**config.mk**
```make
export PLATFORM = ihp-sg13g2
export DESIGN_NAME = led_pattern_engine
export DESIGN_NICKNAME = d
export VERILOG_FILES = /design/src/rtl/led_pattern_engine.sv
export SDC_FILE = /design/constraint.sdc
export NUM_CORES = 1
export LEC_CHECK = 0
export ABC_AREA = 0
export BUFFER_PORTS_ARGS = -buffer_cell sg13g2_buf_2
export CAP_MARGIN = 20
export CORE_ASPECT_RATIO = 1.1
export CORE_UTILIZATION = 45
export CTS_CLUSTER_DIAMETER = 200
export DETAILED_ROUTE_END_ITERATION = 16
export PLACE_DENSITY_LB_ADDON = 0.15
export SYNTH_ARGS = -nofsm -noshare
export SYNTH_HDL_FRONTEND = slang
export SYNTH_SLANG_ARGS = --single-unit
```
**constraint.sdc**
```tcl
create_clock -name clk -period 2.15 [get_ports clk]
set_input_delay 0.645 -clock clk [delete_from_list [all_inputs] [get_ports clk]]
set_output_delay 0.645 -clock clk [all_outputs]
set_load 0.01 [all_outputs]
```
**src/rtl/led_pattern_engine.sv**
```systemverilog
// LED bank driver: rotate-left/right, bounce and binary-count patterns from a prescaled tick.
// Optional macro LED_PATTERN_GRAY_EN makes count mode present Gray code from a separate binary counter.
module led_pattern_engine #(
  parameter int LED_WIDTH   = 16,
  parameter int CLK_FREQ_HZ = 10_000_000,
  parameter int TICK_HZ     = 1
) (
  input  logic                 clk,
  input  logic                 reset_n,
  input  logic                 enable,
  input  logic [1:0]           mode,
  input  logic [1:0]           speed_sel,
  input  logic                 step,
  output logic [LED_WIDTH-1:0] led_out,
  output logic                 tick_out
);

  localparam int PERIOD = CLK_FREQ_HZ / TICK_HZ;
  localparam int CW     = $clog2(PERIOD);

  localparam logic [1:0] MODE_ROL    = 2'd0;
  localparam logic [1:0] MODE_ROR    = 2'd1;
  localparam logic [1:0] MODE_BOUNCE = 2'd2;
  localparam logic [1:0] MODE_COUNT  = 2'd3;

  typedef enum logic {DIR_LEFT = 1'b0, DIR_RIGHT = 1'b1} dir_t;

  logic [CW-1:0] count;
  logic [CW-1:0] cur_max;
  logic [1:0]    mode_q;
  logic          step_q;
  dir_t          dir;
  logic          tick_int;
  logic          step_edge;
  logic          update;
  logic          reload;
  logic          led_onehot;

`ifdef LED_PATTERN_GRAY_EN
  logic [LED_WIDTH-1:0] cnt;
  logic [LED_WIDTH-1:0] cnt_inc;
  assign cnt_inc = cnt + LED_WIDTH'(1);
`endif

  // >= rather than == so a mid-count speed increase ticks on the next cycle.
  assign cur_max    = CW'((PERIOD >> speed_sel) - 1);
  assign tick_int   = enable && (count >= cur_max);
  assign step_edge  = step & ~step_q;
  assign update     = tick_int | step_edge;
  assign reload     = (mode != mode_q);
  assign led_onehot = (led_out != '0) && ((led_out & (led_out - LED_WIDTH'(1))) == '0);

  always_ff @(posedge clk or negedge reset_n) begin
    if (!reset_n) begin
      led_out  <= LED_WIDTH'(1);
      tick_out <= 1'b0;
      dir      <= DIR_LEFT;
      count    <= '0;
      mode_q   <= MODE_ROL;
      step_q   <= 1'b0;
`ifdef LED_PATTERN_GRAY_EN
      cnt      <= '0;
`endif
    end else begin
      step_q <= step;
      mode_q <= mode;
      if (reload) begin
        // A mode change restarts the pattern and the prescaler; any coincident update is dropped.
        count    <= '0;
        tick_out <= 1'b0;
        dir      <= DIR_LEFT;
        led_out  <= (mode == MODE_COUNT) ? '0 : LED_WIDTH'(1);
`ifdef LED_PATTERN_GRAY_EN
        cnt      <= '0;
`endif
      end else begin
        if (enable) begin
          count <= tick_int ? '0 : count + CW'(1);
        end
        tick_out <= update;
        if (update) begin
          case (mode_q)
            MODE_ROL: led_out <= {led_out[LED_WIDTH-2:0], led_out[LED_WIDTH-1]};
            MODE_ROR: led_out <= {led_out[0], led_out[LED_WIDTH-1:1]};
            MODE_BOUNCE: begin
              if (!led_onehot) begin
                led_out <= LED_WIDTH'(1);
                dir     <= DIR_LEFT;
              end else if (dir == DIR_LEFT) begin
                // Turn around at the end in the same update so the endpoint is not repeated.
                if (led_out[LED_WIDTH-1]) begin
                  led_out <= led_out >> 1;
                  dir     <= DIR_RIGHT;
                end else begin
                  led_out <= led_out << 1;
                end
              end else begin
                if (led_out[0]) begin
                  led_out <= led_out << 1;
                  dir     <= DIR_LEFT;
                end else begin
                  led_out <= led_out >> 1;
                end
              end
            end
            MODE_COUNT: begin
`ifdef LED_PATTERN_GRAY_EN
              cnt     <= cnt_inc;
              led_out <= cnt_inc ^ (cnt_inc >> 1);
`else
              led_out <= led_out + LED_WIDTH'(1);
`endif
            end
            default: led_out <= led_out;
          endcase
        end
      end
    end
  end

endmodule

```
* After elaboration in Yosys (flattened, before gate mapping)
Cells that the tools add are included.
** Word-level totals
- Register bits :: 45
- Input port bits :: 8
- Output and inout bits :: 17
- Word-level logic and storage cells :: 49
** Cells by class
- Add/subtract/negate cells :: 4
- Order comparisons :: 1
- Equality and inequality tests :: 5
- Shift-type cells :: 1
- Muxes and demuxes :: 19
- Bitwise logic cells :: 4
- Reduce and logical (&&, ||, !) cells :: 9
** Operator list (count)
- 2-to-1 mux 16 bit :: 6
- 2-to-1 mux 24 bit :: 3
- case mux 16 bit (4 select lines) :: 1
- adder 24 x 1 -> 24 bit (second input constant) :: 1
- >= comparator 24 bit :: 1
- >> shifter 24 x 2 -> 24 bit (first input constant) :: 1
- subtractor 24 x 2 -> 24 bit (second input constant) :: 1
- adder 16 x 1 -> 16 bit (second input constant) :: 1
- bitwise AND 16 bit :: 1
- logical NOT 16 bit :: 1
- nonzero test 16 bit :: 1
- subtractor 16 x 1 -> 16 bit (second input constant) :: 1
- 2-to-1 mux 1 bit :: 9
- == test 2 bit (second input constant) :: 3
- nonzero test 2 bit :: 3
- == test 2 x 1 -> 1 bit (second input constant) :: 1
- logical AND 1 bit :: 2
- logical NOT 2 bit :: 1
- != test 2 bit :: 1
- AND reduction 2 bit :: 1
- bitwise AND 1 bit :: 1
- inverter 1 bit :: 1
- bitwise OR 1 bit :: 1

* Depth between registers and ports, before layout
Gate-level depths: netlist (run 1).
- Depth in word-level cells :: 8
- Depth in mapped cells :: 12
- Gate-level depth less buffers :: 8

* Least setup slack after synthesis (run 1)
OpenSTA, ideal clock, no wires.
- Kind :: input to register
- Start point :: input speed_sel[0]
- End point :: register led_out[8]
- Library setup time :: 0.124 ns
- Arrival time :: 1.746 ns
- Required time :: 2.026 ns
- Setup slack :: 0.280 ns
- Stages on the path :: 11
- Buffers on the path :: 4
- Cell sequence :: buf_16 > buf_16 > nor4_2 > a221oi_1 > nor4_1 > a22oi_1 > buf_4 > o21ai_1 > buf_8 > o21ai_1 > a21oi_1
** Between the ends
- Longest elaborated chain between the ends :: 6
** Ends and longest elaborated chain
- start: declaration :: line 12 : input logic [1:0] speed_sel,
- >> shifter 24 x 2 -> 24 bit :: line 46 : assign cur_max = CW'((PERIOD >> speed_sel) - 1);
- subtractor 24 x 2 -> 24 bit :: line 46
- >= comparator 24 bit :: line 47 : assign tick_int = enable && (count >= cur_max);
- logical AND 1 bit :: line 47
- bitwise OR 1 bit :: line 49 : assign update = tick_int | step_edge;
- nonzero test 2 bit (no line)
- end signal: assignment :: line 72 : led_out <= (mode == MODE_COUNT) ? '0 : LED_WIDTH'(1);
- end signal: assignment :: line 83 : MODE_ROL: led_out <= {led_out[LED_WIDTH-2:0], led_out[LED_WIDTH-1]};
- end signal: assignment :: line 84 : MODE_ROR: led_out <= {led_out[0], led_out[LED_WIDTH-1:1]};
- end: declaration :: line 14 : output logic [LED_WIDTH-1:0] led_out,
No other way between the ends.
A chain may end at the register's enable or synchronous reset.

* Worst setup path after layout (run 1)
- Start point :: input speed_sel[0]
- End point :: register led_out[1]
Same word-level chain as after synthesis.

==> results.txt, run 1 <==
Together, buffers and inverters on the worst path number 3. The summed instance area of the synthesized netlist is 0.00712 mm2. Post-CTS timing repair inserted 0 buffers for setup. The final weighted congestion of routability-driven global placement is 0.491. The max-fanout violation count came out at 0. In this run the critical register-to-register path is launched from led_out[1]$_DFFE_PN0P_. In this run the power density over the cells is approximately 250 mW/mm2. The count of inserted antenna diode cells came out at 0. The die width is ~150 um.

The row count came out at 34. The via count of the first global-routing pass is between 3000 and 4000. The first-pass GRT wire length is 22.9 mm. The cell with the largest stage delay on the worst path is o21ai_1.

The clock-pin slew on the worst setup and hold paths came out at 0.05 ns. The peak per-stage delay on the critical path came out at 0.20 ns. The number of distinct library cell variants in the gate-level netlist after synthesis came out at 36. The critical path is of the in2reg type. The worst path needs ~1.9 ns of the cycle, external delays included.

The slew at the pin closest to its max-slew limit came out at between 0.4 and 0.5 ns. Among cell families on the critical path, the largest total delay comes from compound AO/OA/AOI/OAI gates. Once the floorplan was initialized, standard cells occupied a little under half of the core.

Yosys attributes the largest share of cell area to dfrbpq_1 (31%), o21ai_1 (7.0%), nor2_1 (5.8%). The final worst-path cycle share came out at 90.2%. The cell count after synthesis came out at 508. The startpoint identified for the worst hold timing path is count[3]$_DFFE_PN0P_. Data on the critical path is required at its endpoint by 2.26 ns. The setup skew after layout came out at between 0.009 and 0.01 ns. Setup repair after global routing left no endpoint under its margin. The clock drives 45 sinks. The class of the tightest hold or removal check is reg2reg.

The final-report setup violation count is 0. The worst hold path was traced through 2 stages. In this run the worst path has a maximum fanout of 8. The number of nets in the finished design came out at 558.

The mean instance size in the synthesized netlist came out at 14.0 um2. The die footprint came out at 0.0259 mm2. The sequential area share after synthesis came out at between 30% and 40%.

The worst setup path is captured at a flip-flop. The H-tree depth reported by CTS came out at 3. The DRC marker count from the first detailed-route iteration is 333.

The number of placed I/O pins is 25. The flow ran to the end, and the final reports show no timing, DRC or antenna violations. The static power due to leakage is about 0.54 uW. The total of flip-flops plus latches after synthesis is 45. The final instance area came out at 0.00710 mm2. The pre-CTS setup slack is approximately 0.012 ns. The share of synthesized area spent on multiplexers came out at 2.55%. The overall routed net length is 14.2 mm. The hold violation count in the final report came out at 0. The signal on the critical path passes through buf_2 > buf_1 > xor2_1 > nor4_2 > a22oi_1 > o21ai_1 > a22oi_1 > o21ai_1 > buf_2 > o21ai_1 > a21oi_1.

The complex-gate fraction of the synthesized area came out at 18.6%. The remaining routing DRC violations came out at 0. The global routing usage summed across all routing layers is roughly 7.6%. The overflow left after global routing came out at 0.

The fmax is between 500 and 600 MHz. The core region is 0.0154 mm2. The endpoint identified for the worst register-to-register timing path is led_out[4]$_DFFE_PN0P_.

In the synthesized netlist the dominant register cell turns out to be dfrbpq_1. The synthesis-to-layout area growth came out at -0.204%. The clock reaches the later pin of the worst-skew pair after 0.24 ns. The count of yosys warnings during synthesis came out at 1. The initial antenna violation count came out at 0.

The design received a total of 0 well taps at floorplan. The number of nets handed over by synthesis was 516. Summing the areas of all and, or, nand and nor instances in the mapped netlist gives about a quarter of the synthesized area. The remaining max-slew budget at the tightest pin is 81.8%.

The biggest area contributor in the post-synthesis netlist is dfrbpq_1. The clock tree from TritonCTS is done. The final count of pins violating max slew came out at 0. The maximum number of pins on one net before global-route repair is 9. Counting cells, the worst reg-to-reg path comes to 9. The total number of vias is approximately 3800. The count of nets left with antenna violations once routing finished came out at 0. After synthesis, the largest family of logic cells by area is simple AND/OR/NAND/NOR gates. The estimated wirelength of the detail-placed design came out at 10.8 mm. The number of search-and-repair iterations in the first detailed-routing pass is 4.

The placed standard-cell area came out at between 0.006 and 0.007 mm2. The number of buffers on the longest clock path came out at 2. The synthesized-area fraction occupied by xor and xnor cells is 6.94%. The number of buffers created by CTS is 9. The die height came out at 167 um.

The cell chosen for the clock root is buf_4. The peak supply drop is between 0.002 and 0.0025 V. The final critical-path setup slack came out at 0.210 ns. Counting instances in the post-synthesis netlist gives the leading cell types as nor2_1 (57), o21ai_1 (55), nand2_1 (46). Hold repair after CTS inserted 0 buffers. The sort of element at the start of the critical path is an input port.

STA puts the critical path data arrival time at 2.05 ns. The post-CTS resize count is 0. The routed wirelength normalized by instance count came out at 25.8 um. The top-area cell type share of the netlist area came out at 31.0%. Using the TritonRoute via totals, the vias-per-cell ratio works out to 6.82. In the final layout, the share of cells above drive strength 1 is 9.07%. Counting stages on the worst path, the most repeated cell is o21ai_1.

nor2_1 is the most common cell in the netlist. The final sum of negative setup slack came out at 0 ns. The count of buffers from port buffering came out at 24. The max-cap check violation count is 0.

For hold timing, the worst endpoint is count[3]$_DFFE_PN0P_. Across all register-to-register paths, the minimum setup slack is around 0.28 ns.
==> per-stage QoR <==
step           util [%]  power [uW]  hold slack, ns  cells
5_1_grt            46.2        1830           0.350    551
3_5_place_dp       45.3        1420           0.325    539
4_1_cts            46.2        1770           0.338    551
6_report           46.2        1770           0.335    551
2_1_floorplan         -        1350           0.295    508
3_3_place_gp       45.3        1410           0.316    539
==> state kept, by name (all words and copies together), names as in the netlist <==
| signal | count |
|---|---|
| count | 24 |
| dir | 1 |
| led_out | 16 |
| mode_q | 2 |
| step_q | 1 |
| tick_out | 1 |
==> power breakdown <==
part | switching [uW] | internal [uW]
clock | 204 | 158
combinational | 154 | 87.2
sequential | 15.0 | 1150
total | 373 | 1390
==> worst reg2reg max path, delay by kind of cell, from the launching register on <==
family                 cells  stage delay (ns)
flip-flops                 1             0.24
AO/OA/AOI/OAI              3             0.46
AND/OR/NAND/NOR            4             0.71
XOR/XNOR                   1             0.11
buffers and inverters      1             0.22
==> cell families (layout without fill, tap and decap cells) <==
logic type,after synthesis,count (layout)
buf+inv,81,124
mux,10,10
simple gates,208,208
flops,45,45
compound gates,130,130
xor+xnor,34,34
==> layer usage <==
layer | up-vias | routed length [um] | share of wire (%) | track usage [%]
Metal5 | - | 0 | 0 | 0
Metal4 | 0 | 747 | 5.3 | 0.468
Metal3 | 122 | 5650 | 40 | 10.5
Metal2 | 1746 | 7790 | 55 | 20.4
Metal1 | 1888 | - | - | -
==> final cells by class <==
class / count / area, um2
timing repair buffer: 89 / 731
sequential: 45 / 2200
inverter: 23 / 125
multi-input combinational: 382 / 3890
fill: 948 / 8260
clock inverter: 3 / 16.3
clock buffer: 9 / 131
==> placed cells by master, fill, tap and decap left out, types with 4 or more instances in the layout <==
cell type	instances
nand2b_1	6
xnor2_1	19
nor2b_1	6
buf_1	58
and3_1	7
nand2_1	46
a21oi_1	38
a21o_1	8
a221oi_1	17
nand4_1	12
inv_1	26
dfrbpq_1	45
and4_1	4
mux2_1	10
nand3_1	14
nor3_1	16
and2_1	6
buf_4	9
nor4_1	10
buf_2	29
o21ai_1	55
xor2_1	15
a22oi_1	12
nand3b_1	8
nor2_1	57
==> worst max-delay path by stage <==
| stage | startpoint | end | slack, ns | depth (start not counted) |
|---|---|---|---|---|
| CTS | speed_sel[0] | led_out[1]$_DFFE_PN0P_ | 0.26 | 11 |
| detailed placement | speed_sel[0] | led_out[1]$_DFFE_PN0P_ | 0.01 | 11 |
| floorplan | speed_sel[0] | led_out[8]$_DFFE_PN0P_ | 0.28 | 11 |
| global route | led_out[3]$_DFFE_PN0P_ | led_out[4]$_DFFE_PN0P_ | 0.11 | 9 |
| global placement | speed_sel[0] | led_out[11]$_DFFE_PN0P_ | 0.04 | 11 |
| finish | speed_sel[0] | led_out[1]$_DFFE_PN0P_ | 0.21 | 11 |
Power figures use the tool's default switching activity.
==> inputs of run 2 (changes only) <==
==> constraint.sdc (replaced) <==
create_clock -name clk -period 2.15 [get_ports clk]
set_input_delay 0.215 -clock clk [delete_from_list [all_inputs] [get_ports clk]]
set_output_delay 0.215 -clock clk [all_outputs]
set_load 0.01 [all_outputs]
==> run 2 against run 1 <==
Clock power shrank 3%; core utilization shrank 0.63 points; worst hold slack lost 0.25 ns; cell count shrank 1.6%.
==> results.txt, run 2 (synthesis results as in run 1) <==
The hold violation count in the final report is 0 (unchanged). The post-CTS setup-driven buffer insertion count came out at 0 (unchanged). The count of nets left with antenna violations after detail routing was 0 (unchanged). The static power due to leakage came out at 0.539 uW (-0.17%). Ranked by flip-flop count, first place goes to count. The number of buffers on the longest clock path is 2 (unchanged).

The total length of routed Metal4 wires is 743 um (-0.54%). The minimum clock period after layout came out at 1.91 ns (-0.0303 ns). The overall routed net length came to 13.7 mm (-3.3%).

The number of nets in the finished design came out at 549 (-1.6%). The number of standard cells in the layout, taps in and fillers out came out at 542 (-1.6%). The remaining routing DRC violations came out at 0 (unchanged). The tightest min-delay check is of the in2reg type. The tree is rooted in a buf_4.

TritonCTS built the clock tree. The initial antenna violation count came out at 0 (unchanged). The fraction of layout cells with a size suffix above 1 is 8.49% (-0.59 points). The die footprint came out at 0.0259 mm2 (unchanged). The critical path start-end classification is reg2reg. The via count of the first global-routing pass is 3535 (-1.8%). The total number of vias is 3622 (-3.6%). The slew at the pin closest to its max-slew limit is 0.529 ns (+0.0734 ns).

The total power divided by cell area is 249 mW/mm2 (about the same). The sort of element at the start of the critical path is a flip-flop. The synthesis-to-layout area growth came out at -1.56%.

The final-report setup violation count came out at 0 (unchanged). The setup skew after layout came out at 0.00737 ns (-0.00179 ns). The count of inserted antenna diode cells is 0 (unchanged). The flip-flop count of the largest register after layout came out at 24 (unchanged).

The library cells used most frequently in the layout, excluding fill and tap cells, are nor2_1 (57), o21ai_1 (55), buf_1 (53). The H-tree depth reported by CTS came out at 3 (unchanged). The most common library cell in the layout ignoring fill and taps is nor2_1. The max-fanout violation count is 0 (unchanged). The max-cap check violation count came out at 0 (unchanged). The estimated wirelength of the detail-placed design came out at 10.6 mm (-2.3%). The routed wirelength normalized by instance count is 25.3 um (-1.7%). The length of routed Metal3 wiring is 5.42 mm (-4.1%).

The clock network latency to the later pin of the worst-skew pair came out at 0.23 ns (about the same). The fmax is 524 MHz (+1.6%). The remaining max-slew budget at the tightest pin is 78.9% (-2.9 points). The initial core utilization came out at 46.3% (unchanged). The final sum of negative setup slack is 0 ns (unchanged). The post-CTS resize count came to 0 (unchanged). The die width was 155 um (unchanged). The row count is 34 (unchanged). The arrival time reported for the critical path endpoint is 2.00 ns (-0.05 ns).

The signal on the critical path passes through nor3_1 > nand3_1 > xnor2_1 > nand4_1 > a21o_1 > nor2_1 > buf_1 > a21oi_1 > a221oi_1. The final-layout fill cell count is 980 (+3.4%). The overflow left after global routing came out at 0 (unchanged). The peak supply drop came out at 0.00242 V (+2.1%). The flow ran to the end, and the final reports show no timing, DRC or antenna violations. The number of buffers added to fix hold violations after cts is 0 (unchanged). The slowest stage of the critical path is the dfrbpq_1 cell. The number of buffers created by CTS is 9 (unchanged). The number of placed I/O pins came out at 25 (unchanged). The critical path data required time was 2.24 ns (-0.02 ns). The peak per-stage delay on the critical path came to 0.25 ns (+0.05 ns).

Setup repair after global routing left no endpoint under its margin. The DRC marker count from the first detailed-route iteration was 231 (-31%). The die height came out at 167 um (unchanged).

The count of buffers from port buffering is 24 (unchanged). The global routing usage summed across all routing layers is 7.34% (-0.21 points). The final count of pins violating max slew was 0 (unchanged).

The area inside the core boundary is 0.0154 mm2 (unchanged). The mean number of vias per cell was 6.68 (-2.0%). The maximum number of pins on one net before global-route repair is 9 (unchanged). The final worst-path cycle share came out at 88.8% (-1.4 points). The number of search-and-repair iterations in the first detailed-routing pass came out at 4 (unchanged). The final weighted congestion of routability-driven global placement is 0.476 (-3.1%). The largest registers in the layout are count x24, led_out x16, mode_q x2. The number of instances in the placed design is 530 (-1.7%).

The worst setup path is captured at a flip-flop. The tap cell count is 0 (unchanged). The first-pass GRT wire length was 22.4 mm (-2.1%). The clock-pin slew on the worst setup and hold paths came out at 0.04 ns (about the same). The largest fanout of any net on the critical path is 7 (-1). The total number of clock tree sinks came out at 45 (unchanged). The wire length on Metal2 came out at 7.56 mm (-3.1%).
==> run 2: cell type report <==
| cell class | count | area, um2 | area share [%] |
|---|---|---|---|
| Clock buffer | 9 | 131 | 1.86 |
| Clock inverter | 3 | 16.3 | 0.233 |
| Inverter | 23 | 125 | 1.79 |
| Multi-Input combinational cell | 382 | 3890 | 55.6 |
| Sequential cell | 45 | 2200 | 31.5 |
| Timing Repair Buffer | 80 | 635 | 9.07 |
==> run 2: worst max-delay path: cells and delay by family, from the launching register on <==
kind,cells,cell delay (ns)
flip-flops,1,0.25
XOR/XNOR,1,0.12
AND/OR/NAND/NOR,4,0.71
AO/OA/AOI/OAI,3,0.45
buffers and inverters,1,0.24
==> run 2: final timing paths <==
path                                         from                       to  slack (ns)  cells after the start
min in group asynchronous                 reset_n  led_out[13]$_DFFE_PN0P_        0.22                      1
min reg2reg                  count[0]$_DFFE_PN0P_     count[0]$_DFFE_PN0P_        0.34                      2
max                        led_out[3]$_DFFE_PN0P_   led_out[2]$_DFFE_PN0P_        0.24                      9
max reg2reg                led_out[3]$_DFFE_PN0P_   led_out[2]$_DFFE_PN0P_        0.24                      9
min                                          step         step_q$_DFF_PN0_        0.09                      1
max in group asynchronous                 reset_n    count[17]$_DFFE_PN0P_        1.35                      3
==> run 2: stage by stage <==
step | area (um2) | power (uW) | utilization (%) | setup WS, ns | hold slack [ns]
floorplan | 7120 | 1350 | - | 0.673 | 0.247
global placement | 6860 | 1400 | 44.6 | 0.293 | 0.315
detailed placement | 6860 | 1410 | 44.6 | 0.250 | 0.322
CTS | 7010 | 1760 | 45.6 | 0.246 | 0.0766
global route | 7010 | 1810 | 45.6 | 0.0347 | 0.0568
finish | 7010 | 1740 | 45.6 | 0.241 | 0.0884
==> run 2: power breakdown <==
group | internal, uW | switching [uW]
clock | 158 | 194
sequential | 1150 | 17.3
combinational | 80.5 | 146
total | 1390 | 357
==> run 2: routing by layer <==
layer	vias up	GRT usage, %	part of all wire (%)
Metal3	115	10.3	39
Metal5	-	0	0.029
Metal4	2	0.398	5.4
Metal1	1874	-	-
Metal2	1631	19.8	55
==> inputs of run 3 (changes only) <==
--- a/config.mk
+++ b/config.mk
@@ -5,7 +5,7 @@
 export SDC_FILE = /design/constraint.sdc
 export NUM_CORES = 1
 export LEC_CHECK = 0
-export ABC_AREA = 0
+export ABC_AREA = 1
 export BUFFER_PORTS_ARGS = -buffer_cell sg13g2_buf_2
 export CAP_MARGIN = 20
 export CORE_ASPECT_RATIO = 1.1
@@ -13,6 +13,7 @@
 export CTS_CLUSTER_DIAMETER = 200
 export DETAILED_ROUTE_END_ITERATION = 16
 export PLACE_DENSITY_LB_ADDON = 0.15
+export SETUP_SLACK_MARGIN = 0.5
 export SYNTH_ARGS = -nofsm -noshare
 export SYNTH_HDL_FRONTEND = slang
 export SYNTH_SLANG_ARGS = --single-unit
==> run 3 against run 2 <==
Sequential power is essentially flat; setup slack lost 0.032 ns; register-to-register slack lost 0.03 ns; clock-buffer cell count unchanged; largest power group unchanged; global-route usage increased by 0.89 points; synthesized cell count rose by 2.6%; clock power increased by 2%.
==> results.txt, run 3 <==
The fmax is 515 MHz (-1.7%). The max-fanout violation count is 0 (unchanged). Ranked by total cell area, the synthesized netlist is headed by dfrbpq_1 (35%), nand2_1 (16%), o21ai_1 (5.2%). The placed standard-cell area is 0.00646 mm2 (-5.8%).

The number of buffers created by CTS is 9 (unchanged). The final instance area is 0.00763 mm2 (+8.9%). The initial core utilization came to 46.4% (about the same). The final worst-path cycle share was 90.3% (+1.5 points).

The row count was 32 (-5.9%). The static power due to leakage is 0.400 uW (-26%). The run finished with clean final reports. The first-pass GRT wire length was 22.8 mm (+2.0%). STA classifies the critical path endpoint as a flip-flop.

The peak supply drop is 0.00301 V (+24%). The global routing usage summed across all routing layers came out at 8.23% (+0.89 points). The cell count after synthesis was 521 (+2.6%).

The remaining max-slew budget at the tightest pin is 88.7% (+9.8 points). The setup skew after layout is 0.00849 ns (+0.00113 ns). The H-tree depth reported by CTS is 3 (unchanged).

The number of nets in the finished design is 642 (+17%). The total nets after synthesis is 529 (+2.5%). The cell type contributing the most total cell area after synthesis is dfrbpq_1.

The routed wirelength normalized by instance count came out at 22.0 um (-13%). The count of yosys warnings during synthesis is 1 (unchanged). The overflow left after global routing came to 0 (unchanged). The minimum clock period after layout came out at 1.94 ns (+0.0322 ns). The maximum number of pins on one net before global-route repair is 9 (unchanged). The mean instance size in the synthesized netlist was 12.0 um2 (-14%). The worst setup path is launched from a flip-flop. The estimated wirelength of the detail-placed design came out at 9.52 mm (-10%).

The number of search-and-repair iterations in the first detailed-routing pass came out at 4 (unchanged). The final sum of negative setup slack was 0 ns (unchanged). The commonest cells after synthesis are nand2_1 (137), inv_1 (58), dfrbpq_1 (45). The critical path data required time is 2.26 ns (+0.02 ns). The final design utilization is 56.4% (+11 points).

The clock-pin slew on the worst setup and hold paths came out at 0.05 ns (about the same). The total of flip-flops plus latches after synthesis is 45 (unchanged). The pre-CTS setup slack came out at 0.101 ns (-0.149 ns).

The overall routed net length came out at 14.0 mm (+1.8%). The largest fanout of any net on the critical path came out at 2 (-5). The sequential area share after synthesis was 35.2% (+4.2 points). The number of buffers added to fix hold violations after cts came out at 0 (unchanged). The die height is 159 um (-4.8%). The hold violation count in the final report is 0 (unchanged). The DRC marker count from the first detailed-route iteration was 277 (+20%). The number of placed I/O pins came to 25 (unchanged). TritonCTS built the clock tree. The final weighted congestion of routability-driven global placement came out at 0.464 (-2.4%). The mean number of vias per cell came to 5.97 (-11%).

The synthesis-to-layout area growth is 21.6%. The top-area cell type share of the netlist area came out at 35.2% (+4.2 points). The count of inserted antenna diode cells came out at 0 (unchanged). Among all cell types in the netlist, the one instantiated most often is nand2_1.

The library cells used most frequently in the layout, excluding fill and tap cells, are nand2_1 (109), buf_1 (82), inv_1 (57). The count of buffers from port buffering came out at 24 (unchanged). The area inside the core boundary is 0.0135 mm2 (-12%). The arrival time reported for the critical path endpoint came out at 2.05 ns (+0.05 ns).

The final count of pins violating max slew is 0 (unchanged). The total power divided by cell area was 227 mW/mm2 (-8.7%). The total number of clock tree sinks is 45 (unchanged).

The most common library cell in the layout ignoring fill and taps is nand2_1. The die width is 148 um (-4.7%). The via count of the first global-routing pass is 3736 (+5.7%).

The largest registers in the layout are count x24, led_out x16, mode_q x2. The slew at the pin closest to its max-slew limit came out at 0.284 ns (-0.245 ns). The fraction of layout cells with a size suffix above 1 came out at 24.1% (+16 points). The die footprint came out at 0.0234 mm2 (-9.4%). The summed instance area of the synthesized netlist came to 0.00627 mm2 (-12%). The total chip power came out at 1730 uW (-0.58%). The max-cap check violation count came out at 0 (unchanged). The flip-flop count of the largest register after layout was 24 (unchanged). The clock network latency to the later pin of the worst-skew pair is 0.24 ns (about the same). The tree is rooted in a buf_4.

The remaining routing DRC violations came to 0 (unchanged). The final-report setup violation count came out at 0 (unchanged). The count of nets left with antenna violations after detail routing was 0 (unchanged). Setup repair after global routing could not meet its margin everywhere. The initial antenna violation count came to 0 (unchanged).

The total number of vias came out at 3792 (+4.7%). The class of the tightest hold or removal check is in2reg. The tap cell count was 0 (unchanged).

Counting flops per register, the top entry is count. The final critical-path setup slack came to 0.208 ns (-0.0322 ns). The setup path with the least slack is of type reg2reg.

The number of distinct library cell variants in the gate-level netlist after synthesis is 30 (-17%). The number of buffers on the longest clock path is 2 (unchanged). The predominant post-synthesis flop cell is dfrbpq_1.
## run 3: cell types whose count changed after synthesis, sizes merged, moves of 19 or more
cell	delta
nand2	+96
inv	+37
buf	-26
a21oi	-23
nand3	+21
o21ai	-19
## run 3: power by group
group	total (uW)	internal [uW]	switching, uW
Combinational	212	79.9	132
Sequential	1160	1150	8.82
Clock	359	158	200
Total	1730	1390	341
## run 3: per-stage QoR
stage                     cells  hold slack, ns
after floorplan             521           0.247
after global placement      550           0.277
after detailed placement    550           0.281
after CTS                   624          0.0651
after global routing        635          0.0414
final                       635          0.0776
## run 3: metal layers
layer	up-vias	routed length [um]	track usage, %
Metal5	-	0	0
Metal1	1963	-	-
Metal2	1707	7910	22.5
Metal4	0	702	0.0768
Metal3	122	5350	11.5
## run 3: final cells by class
| cell class | instances | area [um2] |
|---|---|---|
| Clock buffer | 9 | 131 |
| Clock inverter | 3 | 16.3 |
| Fill cell | 798 | 5900 |
| Inverter | 60 | 337 |
| Multi-Input combinational cell | 384 | 3670 |
| Sequential cell | 45 | 2220 |
| Timing Repair Buffer | 134 | 1250 |
## run 3: worst paths after layout
check / from / to / slack [ns] / depth (start not counted)
setup / recovery: count[1]$_DFFE_PN0P_ / count[7]$_DFFE_PN0P_ / 0.21 / 20
hold / removal: step / step_q$_DFF_PN0_ / 0.08 / 1
setup reg to reg: count[1]$_DFFE_PN0P_ / count[7]$_DFFE_PN0P_ / 0.21 / 20
hold reg to reg: count[3]$_DFFE_PN0P_ / count[3]$_DFFE_PN0P_ / 0.29 / 2
max in group asynchronous: reset_n / count[11]$_DFFE_PN0P_ / 1.38 / 3
min in group asynchronous: reset_n / led_out[1]$_DFFE_PN0P_ / 0.23 / 1
## run 3: kinds of logic after synthesis
logic type,Yosys count,synth area share [%]
XOR/XNOR,16,3.70
buffers and inverters,92,10.2
flip-flops,45,35.2
AO/OA/AOI/OAI,70,10.8
AND/OR/NAND/NOR,298,40.1
## run 3: what timing repair did
item                                   in CTS  in global routing
pin swaps                                  12                 12
endpoints found under the hold margin       0                  0
resized for setup                          67                 34
setup buffers                              62                 11
setup endpoints to repair                  42                 42
## run 3: critical path, cell delays in order (launching register included)
cell	delay (ns)
dfrbpq_2	0.19
nand3_1	0.13
nor3_2	0.12
and2_2	0.13
nand2_2	0.05
buf_1	0.08
buf_1	0.07
buf_1	0.08
buf_1	0.07
buf_1	0.06
buf_1	0.06
buf_1	0.07
buf_1	0.09
buf_1	0.08
buf_1	0.07
buf_2	0.08
buf_1	0.07
buf_1	0.07
buf_2	0.08
xnor2_1	0.09
o21ai_1	0.09
